===== src/rtl/memory_access.sv =====
// Load/store stage: issues one data-bus request per memory op, aligns store data,
// extracts and extends load data, and forwards ALU results for non-memory ops.
module memory_access #(
    parameter bit ALIGN_CHECK = 1'b1
) (
    input  logic        clk,
    input  logic        reset,
    input  logic [3:0]  minst_i,
    input  logic [31:0] addr_i,
    input  logic [31:0] wdata_i,
    input  logic [4:0]  rd_i,
    input  logic        rdm_v_i,
    output logic        stall_o,
    output logic        dmem_req_o,
    output logic        dmem_we_o,
    output logic [31:0] dmem_addr_o,
    output logic [3:0]  dmem_be_o,
    output logic [31:0] dmem_wdata_o,
    input  logic        dmem_gnt_i,
    input  logic        dmem_rvalid_i,
    input  logic [31:0] dmem_rdata_i,
    output logic        wb_v_o,
    output logic [4:0]  wb_rd_o,
    output logic [31:0] wb_data_o,
    output logic        err_o
);
    typedef enum logic [1:0] {IDLE, REQ, WAIT} state_t;

    state_t      state_reg;
    logic [2:0]  funct3_reg;
    logic [1:0]  off_reg;
    logic [4:0]  rd_reg;
    logic        rdm_v_reg;
    logic        req_reg, we_reg;
    logic [31:0] addr_reg, wdata_reg;
    logic [3:0]  be_reg;
    logic        wb_v_reg, err_reg;
    logic [4:0]  wb_rd_reg;
    logic [31:0] wb_data_reg;

    // Input decode; size is minst_i[1:0] for both loads (funct3[1:0]) and stores
    logic        is_mem, is_load, is_store, reserved, misaligned;
    logic [1:0]  size, eff_off;
    logic [3:0]  be_next;
    logic [31:0] wdata_next;

    assign is_mem   = (minst_i[3:2] != 2'b11);
    assign is_load  = ~minst_i[3];
    assign is_store = (minst_i[3:2] == 2'b10);
    assign size     = minst_i[1:0];
    assign reserved = is_mem && ((size == 2'b11) || (is_load && minst_i[2:0] == 3'b110));
    assign misaligned = ALIGN_CHECK &&
                        (((size == 2'b01) && addr_i[0]) ||
                         ((size == 2'b10) && (addr_i[1:0] != 2'b00)));

    // Masking the offset by size makes ALIGN_CHECK=0 ignore the sub-size address bits
    always_comb begin
        eff_off    = 2'b00;
        be_next    = 4'b1111;
        wdata_next = wdata_i;
        case (size)
            2'b00: begin
                eff_off    = addr_i[1:0];
                be_next    = 4'b0001 << addr_i[1:0];
                wdata_next = {4{wdata_i[7:0]}};
            end
            2'b01: begin
                eff_off    = {addr_i[1], 1'b0};
                be_next    = 4'b0011 << {addr_i[1], 1'b0};
                wdata_next = {2{wdata_i[15:0]}};
            end
            default: ;
        endcase
    end

    logic [7:0]  rd_bytes [4];
    logic [15:0] half_sel;
    logic [31:0] load_val;

    generate
        for (genvar gi = 0; gi < 4; gi++) begin : g_lane
            assign rd_bytes[gi] = dmem_rdata_i[8*gi +: 8];
        end
    endgenerate

    assign half_sel = off_reg[1] ? dmem_rdata_i[31:16] : dmem_rdata_i[15:0];

    always_comb begin
        load_val = dmem_rdata_i;
        case (funct3_reg)
            3'b000:  load_val = {{24{rd_bytes[off_reg][7]}}, rd_bytes[off_reg]};
            3'b100:  load_val = {24'h0, rd_bytes[off_reg]};
            3'b001:  load_val = {{16{half_sel[15]}}, half_sel};
            3'b101:  load_val = {16'h0, half_sel};
            default: load_val = dmem_rdata_i;
        endcase
    end

    always_ff @(posedge clk) begin
        if (reset) begin
            state_reg   <= IDLE;
            funct3_reg  <= 3'b0;
            off_reg     <= 2'b0;
            rd_reg      <= 5'b0;
            rdm_v_reg   <= 1'b0;
            req_reg     <= 1'b0;
            we_reg      <= 1'b0;
            addr_reg    <= 32'h0;
            be_reg      <= 4'b0;
            wdata_reg   <= 32'h0;
            wb_v_reg    <= 1'b0;
            wb_rd_reg   <= 5'b0;
            wb_data_reg <= 32'h0;
            err_reg     <= 1'b0;
        end else begin
            wb_v_reg <= 1'b0;
            err_reg  <= 1'b0;
            case (state_reg)
                IDLE: begin
                    if (is_mem) begin
                        if (reserved || misaligned) begin
                            err_reg <= 1'b1;
                        end else begin
                            state_reg  <= REQ;
                            req_reg    <= 1'b1;
                            we_reg     <= is_store;
                            addr_reg   <= {addr_i[31:2], 2'b00};
                            be_reg     <= be_next;
                            wdata_reg  <= is_store ? wdata_next : 32'h0;
                            funct3_reg <= minst_i[2:0];
                            off_reg    <= eff_off;
                            rd_reg     <= rd_i;
                            rdm_v_reg  <= rdm_v_i;
                        end
                    end else if (rdm_v_i) begin
                        wb_v_reg    <= 1'b1;
                        wb_rd_reg   <= rd_i;
                        wb_data_reg <= addr_i;
                    end
                end
                REQ: begin
                    if (dmem_gnt_i) begin
                        req_reg   <= 1'b0;
                        we_reg    <= 1'b0;
                        be_reg    <= 4'b0;
                        wdata_reg <= 32'h0;
                        if (we_reg) begin
                            state_reg <= IDLE;
                        end else if (dmem_rvalid_i) begin
                            state_reg   <= IDLE;
                            wb_v_reg    <= rdm_v_reg;
                            wb_rd_reg   <= rd_reg;
                            wb_data_reg <= load_val;
                        end else begin
                            state_reg <= WAIT;
                        end
                    end
                end
                WAIT: begin
                    if (dmem_rvalid_i) begin
                        state_reg   <= IDLE;
                        wb_v_reg    <= rdm_v_reg;
                        wb_rd_reg   <= rd_reg;
                        wb_data_reg <= load_val;
                    end
                end
                default: state_reg <= IDLE;
            endcase
        end
    end

    assign stall_o      = (state_reg != IDLE);
    assign dmem_req_o   = req_reg;
    assign dmem_we_o    = we_reg;
    assign dmem_addr_o  = addr_reg;
    assign dmem_be_o    = be_reg;
    assign dmem_wdata_o = wdata_reg;
    assign wb_v_o       = wb_v_reg;
    assign wb_rd_o      = wb_rd_reg;
    assign wb_data_o    = wb_data_reg;
    assign err_o        = err_reg;
endmodule


===== config.mk =====
export PLATFORM = ihp-sg13g2
export DESIGN_NAME = memory_access
export DESIGN_NICKNAME = d
export VERILOG_FILES = /design/src/rtl/memory_access.sv
export SDC_FILE = /design/constraint.sdc
export NUM_CORES = 1
export LEC_CHECK = 0
export BUFFER_PORTS_ARGS = -buffer_cell sg13g2_buf_2
export CORE_MARGIN = 25
export CORE_UTILIZATION = 24
export CTS_BUF_LIST = sg13g2_buf_16
export CTS_CLUSTER_SIZE = 7
export DETAILED_ROUTE_END_ITERATION = 8
export SLEW_MARGIN = 0
export SYNTH_ARGS = -nofsm -noshare
export SYNTH_HDL_FRONTEND = slang
export SYNTH_SLANG_ARGS = --single-unit

===== constraint.sdc =====
create_clock -name clk -period 1.24 [get_ports clk]
set_input_delay 0.124 -clock clk [delete_from_list [all_inputs] [get_ports clk]]
set_output_delay 0.124 -clock clk [all_outputs]
set_load 0.02 [all_outputs]

==> flow_summary_export.csv, run 1 <==
group,metric,value,unit
setup_path,arrival,1.35,ns
grt,grt_first_pass_wirelength,54500,um
detailed_routing,drt_first_iter_violations,414,
run_status,violations_in_the_final_reports,"max-fanout violations",
detailed_routing,firstDrtPassIters,6,
logic_synthesis,synth_top_area_cell,"sg13g2_dfrbpq_1",
finish,final_area,17900,um2
power,power.leakage,2080,nW
logic_synthesis,synth.distinct_cells,37,
logic_synthesis,syn-cell-area,12000,um2
power,totalPowerFinal,14.8,mW
logic_synthesis,most_frequent_cells_after_synthesis,"sg13g2_nand2_1 (151), sg13g2_dfrbpq_1 (120), sg13g2_o21ai_1 (76)",
setup_path,crit_path_end_kind,"register",
cts,cts_made_buffers,49,
cts,cts_tree,"built",
logic_synthesis,syn_avg_cell_area,16.4,um2
floorplanning,die_w,274,um
power,p_seq_share,38.1,%
finish,n_fill_cell,3117,
detailed_routing,ant_nets,0,
sta,post_layout_minimum_cycle_time,1.19,ns
sta,report.final.hold_viol_count,0,
finish,fin_util,36.5,%
grt,grt_pass1_vias,7022,
detailed_routing,routed_wire_length_per_instance,32.0,um
detailed_routing,detail_route.drc_violations,0,
placed_design,placed_inst_area,15200,um2
power,total_switching_power,2.86,mW
grt,grt_start_max_net_pins,17,
detailed_routing,metal2_length,19300,um
sta,grt_setup_unrepaired,"true",
placed_design,detailedPlacementHpwl,31800,um
cts,cts_root_buffer,"sg13g2_buf_16",
finish,num-nets-final,1304,
power,clock_power_share,51.9,%
power,power.ir.vdd_worst,17.3,mV
power,power-per-cell-area,827,nW/um2
placed_design,gpl.final_weighted_congestion,0.597,
floorplanning,start_util,24.5,%
cts,insertion_delay,0.29,ns
sta,max_freq,0.840,GHz
logic_synthesis,yosys.cell_count.top_type,"sg13g2_nand2_1",
run_status,status,"finished, violations left",
grt,grt_antenna_before_repair,0,
detailed_routing,dr_total_vias,6574,
sta,hold-worst-slack,0.0229,ns
cts,clock_sink_count,120,
sta,drv_fanout,1,
logic_synthesis,synth.area.top_cells,"sg13g2_dfrbpq_1 (49%), sg13g2_nand2_1 (9.1%), sg13g2_o21ai_1 (5.7%), sg13g2_a21oi_1 (4.5%), sg13g2_mux2_1 (3.8%)",
power,power_switching_share,19.3,%
logic_synthesis,portion_of_the_post_synthesis_area_used_by_sequential_elements,49.0,%
sta,timing.final.max_slew_violations,0,
detailed_routing,metal3RoutedLength,18300,um
logic_synthesis,synth_flop_cell,"sg13g2_dfrbpq_1",
grt,track_usage,6.60,%
setup_path,cp_data_required_time,1.40,ns
floorplanning,floorplan.die.height,274,um
logic_synthesis,number_of_warnings_reported_in_the_yosys_synthesis_log,1,
detailed_routing,viasPerCell,5.48,
worst_hold_path,worst_hold_path_type,"primary input to register",
floorplanning,floorplan.die_area,74900,um2
sta,layout_skew,0.00549,ns
detailed_routing,routed_wl,38400,um
floorplanning,n_tap_cell,0,
detailed_routing,metal4WireLength,663,um
sta,timing.final.setup_violations,0,
sta,post-route-period-util,96.0,%
floorplanning,floorplan.core_area,48900,um2
logic_synthesis,post_synth_inst_count,733,
sta,max_slew.worst_pin.slew,0.214,ns
floorplanning,design.portCount,220,
finish,antenna_cells,0,
setup_path,critical_path_class,"register to register",
finish,syn2layout_area_growth,48.8,%
logic_synthesis,total_of_flip_flops_plus_latches_after_synthesis,120,
cts,h-tree-depth,5,
run,drv.max_cap_violation_count,0,
grt,globalRoute.totalOverflow,0,
cts,post_cts_clock_slew_at_the_launch_and_capture_registers_of_the_worst_setup_and_hold_paths,0.02,ns
setup_path,critPathMaxFanout,7,
placed_design,portbufs,217,
power,intPower,11.9,mW
logic_synthesis,synth.top_cell.area_share,49.0,%
sta,setup_total_negative_slack,0,ns
power,power.share.combinational,10.0,%
finish,drive_above_1_share,29.8,%
sta,slew_headroom,91.5,%
setup_path,critical_path.startpoint_type,"register",
floorplanning,std_cell_rows,58,
cts,cts_max_path_buffers,3,
power by group through the flow:
stage,registers [mW],logic (mW),clock network (mW)
2_1_floorplan,5.75,0.692,0
3_3_place_gp,5.65,1.40,0
3_5_place_dp,5.66,1.41,0
4_1_cts,5.62,1.45,7.73
5_1_grt,5.64,1.61,7.97
6_report,5.62,1.48,7.66
final cells by class:
cell class	count	area (um2)	share of cell area [%]
clock buffers	49	2220	12.4
clock inverters	8	43.5	0.244
inverters	40	220	1.23
multi-input cells	506	5090	28.5
flip-flops and latches	120	5880	32.9
tie cells	122	885	4.96
repair buffers	355	3520	19.7
through the flow:
stage          std cells  setup WS, ns
2_1_floorplan        853         0.124
3_3_place_gp        1119       -0.0318
4_1_cts             1190        0.0202
5_1_grt             1200      -0.00224
3_5_place_dp        1120       -0.0711
6_report            1200        0.0496
metal layers:
| metal | GRT usage [%] | share of wire, % | up-vias |
|---|---|---|---|
| Metal1 | - | - | 3420 |
| Metal2 | 15.2 | 50 | 3020 |
| Metal3 | 11.5 | 48 | 128 |
| Metal4 | 0 | 1.7 | 6 |
| Metal5 | 0 | 0.18 | - |
repair_timing:
item                                   4_1_cts  5_1_grt
cloned                                       0        0
endpoints found under the hold margin       12        1
setup buffers                                1        9
hold buffers                                12        1
pin swaps                                    0       10
resized for setup                            6       24
setup endpoints to repair                   33       60
logic make-up (layout without fill, tap and decap cells):
| kind of cell | count (synthesis) | in the layout | synth area share [%] |
|---|---|---|---|
| multiplexers | 31 | 31 | 5.68 |
| AO/OA/AOI/OAI | 189 | 189 | 16.5 |
| flip-flops | 120 | 120 | 49.0 |
| XOR/XNOR | 2 | 2 | 0.242 |
| AND/OR/NAND/NOR | 284 | 284 | 19.7 |
| other | 2 | 122 | 0.121 |
| buffers and inverters | 105 | 452 | 8.79 |
placed cells by master, fill, tap and decap left out, types with 7 or more instances in the layout:
cell type | Yosys | final
sg13g2_tiehi | 1 | 120
sg13g2_a21oi_2 | 11 | 11
sg13g2_dlygate4sd3_1 | 0 | 13
sg13g2_nand2b_1 | 13 | 13
sg13g2_buf_16 | 1 | 49
sg13g2_nand4_1 | 7 | 7
sg13g2_buf_8 | 16 | 20
sg13g2_inv_1 | 39 | 47
sg13g2_and2_1 | 10 | 9
sg13g2_nor2b_1 | 17 | 15
sg13g2_a221oi_1 | 30 | 30
sg13g2_nand2_1 | 151 | 151
sg13g2_a21o_1 | 10 | 10
sg13g2_buf_4 | 6 | 9
sg13g2_dfrbpq_1 | 120 | 117
sg13g2_nor2_1 | 23 | 20
sg13g2_nand2_2 | 10 | 10
sg13g2_nand3_1 | 19 | 19
sg13g2_buf_2 | 12 | 241
sg13g2_o21ai_1 | 76 | 76
sg13g2_buf_1 | 30 | 72
sg13g2_nor3_1 | 10 | 9
sg13g2_mux2_1 | 25 | 25
sg13g2_a21oi_1 | 59 | 59
worst paths after layout:
kind                                       from                            end  slack, ns  cells after the start
hold reg to reg   dmem_wdata_o[10]$_SDFFE_PP0P_  dmem_wdata_o[10]$_SDFFE_PP0P_       0.29                      2
setup / recovery     funct3_reg[1]$_SDFFE_PP0P_      wb_data_o[9]$_SDFFE_PP0P_       0.05                      7
setup reg to reg     funct3_reg[1]$_SDFFE_PP0P_      wb_data_o[9]$_SDFFE_PP0P_       0.05                      7
hold / removal                       addr_i[30]   dmem_addr_o[30]$_SDFFE_PP0P_       0.02                      3
critical path: stages (launching register included):
cell and delay [ns]:
sg13g2_dfrbpq_1 0.23, sg13g2_buf_8 0.11, sg13g2_buf_1 0.10, sg13g2_nor2b_1 0.05, sg13g2_a221oi_1 0.16, sg13g2_nand4_1 0.22
sg13g2_nand3_1 0.11, sg13g2_a21oi_1 0.07
Note: power is estimated with default switching activity, not from simulation.
==> run 2, diff against run 1 <==
- GPL_ROUTABILITY_DRIVEN: unset -> 0
- SETUP_SLACK_MARGIN: unset -> 0.15
==> run 2 against run 1 <==
The run still ends with max-fanout violations unresolved. Via count rose by 2.7%. Flip-flop and latch count unchanged. Routed wire length increased by 3.2%. Design area increased by 6.1%. Count of clock-buffer cells in the layout did not move. Die area did not move. Register-to-register slack gained 0.03 ns. Critical path depth rose by 2. Cell count rose by 2.8%. Total power rose by 2.0%. Critical endpoint is now wb_data_o[23]$_SDFFE_PP0P_. Largest cell class unchanged. Largest power group unchanged.
==> flow_summary_export.csv, run 2 (synthesis gave the netlist of run 1 again) <==
group,metric,value,unit
placed_design,numPlacedInstances,1124,
cts,cts_tree,"built",
grt,grt_start_max_net_pins,17,
detailed_routing,dr_total_vias,6754,
detailed_routing,ant_nets,0,
sta,timing.final.setup_violations,0,
sta,timing.final.max_slew_violations,0,
finish,antenna_cells,0,
worst_hold_path,worst_hold_path_type,"primary input to register",
setup_path,worstReg2RegEnd,"wb_data_o[23]$_SDFFE_PP0P_",
grt,grt_antenna_before_repair,0,
grt,track_usage,6.77,%
setup_path,ff_to_ff_setup_slack,0.08,ns
power,power.leakage,2040,nW
finish,num-nets-final,1337,
setup_path,timing.critical_path.from,"state_reg[0]$_SDFFE_PP0P_",
finish,final_area,18900,um2
cts,insertion_delay,0.29,ns
sta,fin_ws,0.0799,ns
setup_path,worst_r2r_path_depth,9,
sta,layout_skew,0.00650,ns
power,power.ir.vdd_worst,19.0,mV
detailed_routing,routed_wire_length_per_instance,32.1,um
setup_path,crit_path_end_kind,"register",
placed_design,detailedPlacementHpwl,31200,um
finish,mostFrequentLayoutCells,"sg13g2_buf_2 (246), sg13g2_tiehi (120), sg13g2_nand2_1 (117), sg13g2_dfrbpq_1 (116), sg13g2_o21ai_1 (76)",
floorplanning,floorplan.die_area,74900,um2
grt,grt_pass1_vias,7090,
sta,setup_total_negative_slack,0,ns
finish,syn2layout_area_growth,57.8,%
detailed_routing,metal4WireLength,835,um
detailed_routing,detail_route.drc_violations,0,
setup_path,cp_data_required_time,1.38,ns
floorplanning,floorplan.core_area,48900,um2
finish,n_fill_cell,3020,
floorplanning,std_cell_rows,58,
finish,drive_above_1_share,35.0,%
sta,grt_setup_unrepaired,"true",
setup_path,worstSetupEndpoint,"wb_data_o[23]$_SDFFE_PP0P_",
floorplanning,floorplan.die.height,274,um
detailed_routing,drt_first_iter_violations,458,
sta,report.final.hold_viol_count,0,
floorplanning,start_util,24.5,%
sta,slew_headroom,90.5,%
floorplanning,design.portCount,220,
setup_path,arrival,1.30,ns
run_status,status,"finished, violations left",
finish,area.sequential,5890,um2
run_status,violations_in_the_final_reports,"max-fanout violations",
run,drv.max_cap_violation_count,0,
detailed_routing,firstDrtPassIters,4,
grt,globalRoute.totalOverflow,0,
sta,max_freq,0.862,GHz
cts,h-tree-depth,5,
cts,cts_made_buffers,49,
finish,final_common_cell,"sg13g2_buf_2",
detailed_routing,metal3RoutedLength,18400,um
detailed_routing,routed_wl,39600,um
sta,post-route-period-util,93.6,%
cts,cts_root_buffer,"sg13g2_buf_16",
floorplanning,die_w,274,um
sta,post_layout_minimum_cycle_time,1.16,ns
grt,grt_first_pass_wirelength,56300,um
finish,footprint_of_the_multi_input_gates,5280,um2
setup_path,critical_path_class,"register to register",
cts,cts_max_path_buffers,3,
detailed_routing,viasPerCell,5.48,
floorplanning,n_tap_cell,0,
detailed_routing,metal2_length,20300,um
setup_path,worst_r2r_startpoint,"state_reg[0]$_SDFFE_PP0P_",
placed_design,placed_inst_area,15200,um2
sta,max_slew.worst_pin.slew,0.238,ns
placed_design,dpl_worst_slack,-0.0249,ns
setup_path,critical_path.startpoint_type,"register",
finish,stdcell_count,1233,
placed_design,portbufs,217,
power,power-per-cell-area,795,nW/um2
worst_hold_path,whs_path_depth,3,
cts,clock_sink_count,120,
sta,drv_fanout,1,
cts,post_cts_clock_slew_at_the_launch_and_capture_registers_of_the_worst_setup_and_hold_paths,0.02,ns
setup_path,critPathMaxFanout,6,
## run 2: changes by cell type in the layout (fill, tap and decap cells not counted), sizes merged
| cell | delta |
|---|---|
| dlygate4sd3 | +11 |
| buf | +22 |
## run 2: routing by layer
layer   up-vias  part of all wire [%]  global-route usage (%)
Metal5        -                     0                       0
Metal4        0                   2.1                  0.0226
Metal3      142                    47                    11.5
Metal2     3131                    51                    16.0
Metal1     3481                     -                       -
## run 2: layout make-up
type | instances | area share, %
timing repair buffer | 388 | 23.2
multi-input combinational | 506 | 27.9
clock inverter | 8 | 0.230
inverter | 40 | 1.19
sequential | 120 | 31.1
clock buffer | 49 | 11.7
tie | 122 | 4.67
## run 2: report_power, final
group	switching [mW]	internal, mW
registers	0.0845	5.55
clock network	2.01	5.73
logic	0.900	0.794
## run 2: how the worst min path moves through the flow
| stage | slack, ns | to | startpoint |
|---|---|---|---|
| 6_report | 0.02 | dmem_addr_o[30]$_SDFFE_PP0P_ | addr_i[30] |
| 3_5_place_dp | 0.28 | wb_data_o[11]$_SDFFE_PP0P_ | wb_data_o[11]$_SDFFE_PP0P_ |
| 2_1_floorplan | 0.18 | state_reg[1]$_SDFFE_PP0P_ | dmem_rvalid_i |
| 5_1_grt | 0.002 | dmem_addr_o[26]$_SDFFE_PP0P_ | addr_i[26] |
| 4_1_cts | 0.00008 | dmem_addr_o[17]$_SDFFE_PP0P_ | addr_i[17] |
| 3_3_place_gp | 0.28 | wb_data_o[15]$_SDFFE_PP0P_ | wb_data_o[15]$_SDFFE_PP0P_ |
## run 2: what timing repair did
action	in CTS	in global routing
endpoints found under the setup margin	103	100
endpoints found under the hold margin	22	2
hold buffers	22	2
pin swaps	24	19
setup buffers	12	16
resized for setup	69	64
## run 2: critical path: stages (launching register included)
cell and delay [ns]:
sg13g2_dfrbpq_2 0.20, sg13g2_buf_2 0.09, sg13g2_nor2_2 0.08, sg13g2_inv_2 0.06, sg13g2_nor2_2 0.09, sg13g2_a21o_2 0.13
sg13g2_buf_8 0.10, sg13g2_buf_1 0.08, sg13g2_o21ai_1 0.05, sg13g2_a221oi_1 0.15
## run 2: through the flow
stage	hold WS, ns	util (%)	total power, mW
2_1_floorplan	0.183	-	6.44
3_3_place_gp	0.281	31.2	7.05
3_5_place_dp	0.283	31.2	7.06
4_1_cts	0.0000760	37.5	14.9
5_1_grt	0.00181	38.7	15.5
6_report	0.0245	38.7	15.1
==> run 3, diff against run 2 <==
- BUFFER_PORTS_ARGS: -buffer_cell sg13g2_buf_2 -> unset
- DONT_BUFFER_PORTS: unset -> 1
- SLEW_MARGIN: 0 -> 20
==> run 3 against run 2 <==
The flow finishes with violations (negative hold slack, max-fanout violations, negative setup slack). Sequential share of layout area up 2.2 points. Global-route usage fell by 0.13 points. Cell count shrank 13%. Critical path type unchanged. Largest power group unchanged.
==> flow_summary_export.csv, run 3 (synthesis gave the netlist of run 1 again) <==
group,metric,value,unit
run_status,status,"finished, violations left",
run_status,violations_in_the_final_reports,"negative hold slack, max-fanout violations, negative setup slack",
sta,timing.final.max_slew_violations,0,
detailed_routing,viasPerCell,5.90,
cts,insertion_delay,0.29,ns
cts,cts_root_buffer,"sg13g2_buf_16",
finish,drive_above_1_share,17.3,%
grt,grt_antenna_before_repair,0,
sta,grt_setup_unrepaired,"true",
sta,drv_fanout,1,
sta,timing.final.setup_violations,1,
detailed_routing,routed_wire_length_per_instance,37.0,um
sta,hold-worst-slack,-0.0856,ns
detailed_routing,routed_wl,39700,um
sta,post_layout_minimum_cycle_time,1.24,ns
grt,grt_first_pass_wirelength,54000,um
setup_path,arrival,1.38,ns
cts,clock_sink_count,120,
sta,report.final.hold_viol_count,43,
sta,max_freq,0.806,GHz
power,power.leakage,2100,nW
setup_path,worstReg2RegEnd,"state_reg[0]$_SDFFE_PP0P_",
finish,fin_util,36.2,%
power,power.ir.vdd_worst,11.3,mV
grt,track_usage,6.64,%
placed_design,detailedPlacementHpwl,28800,um
power,intPower,11.9,mW
setup_path,worst_r2r_path_depth,12,
detailed_routing,firstDrtPassIters,5,
worst_hold_path,worst_hold_path_type,"primary input to register",
grt,globalRoute.totalOverflow,0,
sta,setup_total_negative_slack,-0.00120,ns
cts,cts_made_buffers,49,
floorplanning,floorplan.core_area,48900,um2
cts,cts_max_path_buffers,3,
finish,syn2layout_area_growth,47.3,%
finish,num-nets-final,1174,
floorplanning,floorplan.die_area,74900,um2
worst_hold_path,worst_hold_path.endpoint,"dmem_addr_o[19]$_SDFFE_PP0P_",
setup_path,critPathMaxFanout,6,
detailed_routing,metal4WireLength,1460,um
power,p_seq_share,39.2,%
detailed_routing,dr_total_vias,6326,
setup_path,critical_path_class,"register to register",
floorplanning,std_cell_rows,58,
finish,mostFrequentLayoutCells,"sg13g2_tiehi (120), sg13g2_dfrbpq_1 (117), sg13g2_nand2_1 (115), sg13g2_buf_1 (91), sg13g2_dlygate4sd3_1 (79)",
placed_design,portbufs,0,
sta,slew_headroom,89.6,%
sta,post-route-period-util,100,%
grt,grt_pass1_vias,6283,
worst_hold_path,whs_path_depth,1,
floorplanning,n_tap_cell,0,
detailed_routing,ant_nets,0,
cts,h-tree-depth,5,
detailed_routing,detail_route.drc_violations,0,
detailed_routing,drt_first_iter_violations,412,
worst_hold_path,timing.hold.worst.start,"reset",
floorplanning,design.portCount,220,
run,drv.max_cap_violation_count,0,
detailed_routing,metal2_length,19100,um
setup_path,ff_to_ff_setup_slack,-0.001,ns
floorplanning,start_util,24.5,%
setup_path,cp_data_required_time,1.38,ns
floorplanning,die_w,274,um
finish,n_fill_cell,3059,
floorplanning,floorplan.die.height,274,um
power,power-per-cell-area,836,nW/um2
sta,max_slew.worst_pin.slew,0.260,ns
setup_path,critical_path.startpoint_type,"register",
sta,fin_ws,-0.00120,ns
setup_path,crit_path_end_kind,"register",
power,clock_power_share,52.4,%
power,power_switching_share,19.3,%
cts,post_cts_clock_slew_at_the_launch_and_capture_registers_of_the_worst_setup_and_hold_paths,0.02,ns
cts,cts_tree,"built",
setup_path,worst_r2r_startpoint,"state_reg[0]$_SDFFE_PP0P_",
power,total_switching_power,2.86,mW
sta,layout_skew,0.0101,ns
detailed_routing,metal3RoutedLength,19100,um
power,power.share.combinational,8.4,%
finish,final_common_cell,"sg13g2_tiehi",
grt,grt_start_max_net_pins,49,
-- run 3: cell count changes in the layout (fill, tap and decap cells not counted), sizes merged --
cell | previous run | this run
buf | 413 | 195
dlygate4sd3 | 24 | 79
antennanp | 0 | 3
-- run 3: stage by stage --
step	hold slack, ns	power [mW]	area [um2]	cells	worst slack [ns]
floorplan	0.183	6.44	12900	853	0.149
global placement	0.193	6.65	12900	870	-0.0164
detailed placement	0.194	6.67	12900	870	-0.0715
CTS	-0.0333	14.6	16700	1022	0.0955
global route	-0.0310	15.2	17700	1070	-0.0849
finish	-0.0856	14.8	17700	1073	-0.00120
-- run 3: timing repair --
item	in CTS	in global routing
hold buffers	63	16
endpoints found under the setup margin	68	85
setup buffers	32	27
endpoints found under the hold margin	82	34
gates resized for setup	43	70
cloned	0	0
pin swaps	16	17
-- run 3: metal layers --
metal / share of wire, % / track usage (%)
Metal2: 48 / 15.1
Metal3: 48 / 11.6
Metal4: 3.7 / 0.231
Metal5: 0.23 / 0
-- run 3: power groups by stage --
stage	clock [mW]	combinational, mW	sequential (mW)
floorplan	0	0.698	5.75
global placement	0	0.817	5.84
detailed placement	0	0.829	5.84
CTS	7.77	1.06	5.81
global route	8.00	1.35	5.82
finish	7.74	1.24	5.79
-- run 3: final cells by class --
class / instances / area [um2] / share of cell area [%]
inverters: 40 / 220 / 1.24
diodes: 3 / 16.3 / 0.0923
repair buffers: 225 / 3160 / 17.8
tie cells: 122 / 885 / 5.01
clock buffers: 49 / 2220 / 12.6
clock inverters: 8 / 43.5 / 0.246
multi-input cells: 506 / 5260 / 29.8
flip-flops and latches: 120 / 5880 / 33.3
-- run 3: critical path, stage by stage (launching register included) --
cell             delay [ns]
sg13g2_dfrbpq_2        0.20
sg13g2_and2_1          0.09
sg13g2_buf_1           0.07
sg13g2_buf_1           0.07
sg13g2_buf_1           0.07
sg13g2_buf_1           0.07
sg13g2_buf_2           0.07
sg13g2_buf_1           0.06
sg13g2_buf_1           0.06
sg13g2_buf_1           0.07
sg13g2_buf_2           0.09
sg13g2_buf_2           0.08
sg13g2_nor4_2          0.10
-- run 3: worst max-delay path by stage --
stage | startpoint | endpoint | slack, ns | cells past startpoint
CTS | funct3_reg[1]$_SDFFE_PP0P_ | wb_data_o[22]$_SDFFE_PP0P_ | 0.1 | 5
detailed placement | state_reg[0]$_SDFFE_PP0P_ | wb_data_o[21]$_SDFFE_PP0P_ | -0.07 | 7
global route | state_reg[0]$_SDFFE_PP0P_ | state_reg[1]$_SDFFE_PP0P_ | -0.08 | 12
global placement | state_reg[0]$_SDFFE_PP0P_ | wb_data_o[28]$_SDFFE_PP0P_ | -0.02 | 7
floorplan | state_reg[0]$_SDFFE_PP0P_ | wb_data_o[28]$_SDFFE_PP0P_ | 0.15 | 8
finish | state_reg[0]$_SDFFE_PP0P_ | state_reg[0]$_SDFFE_PP0P_ | -0.001 | 12
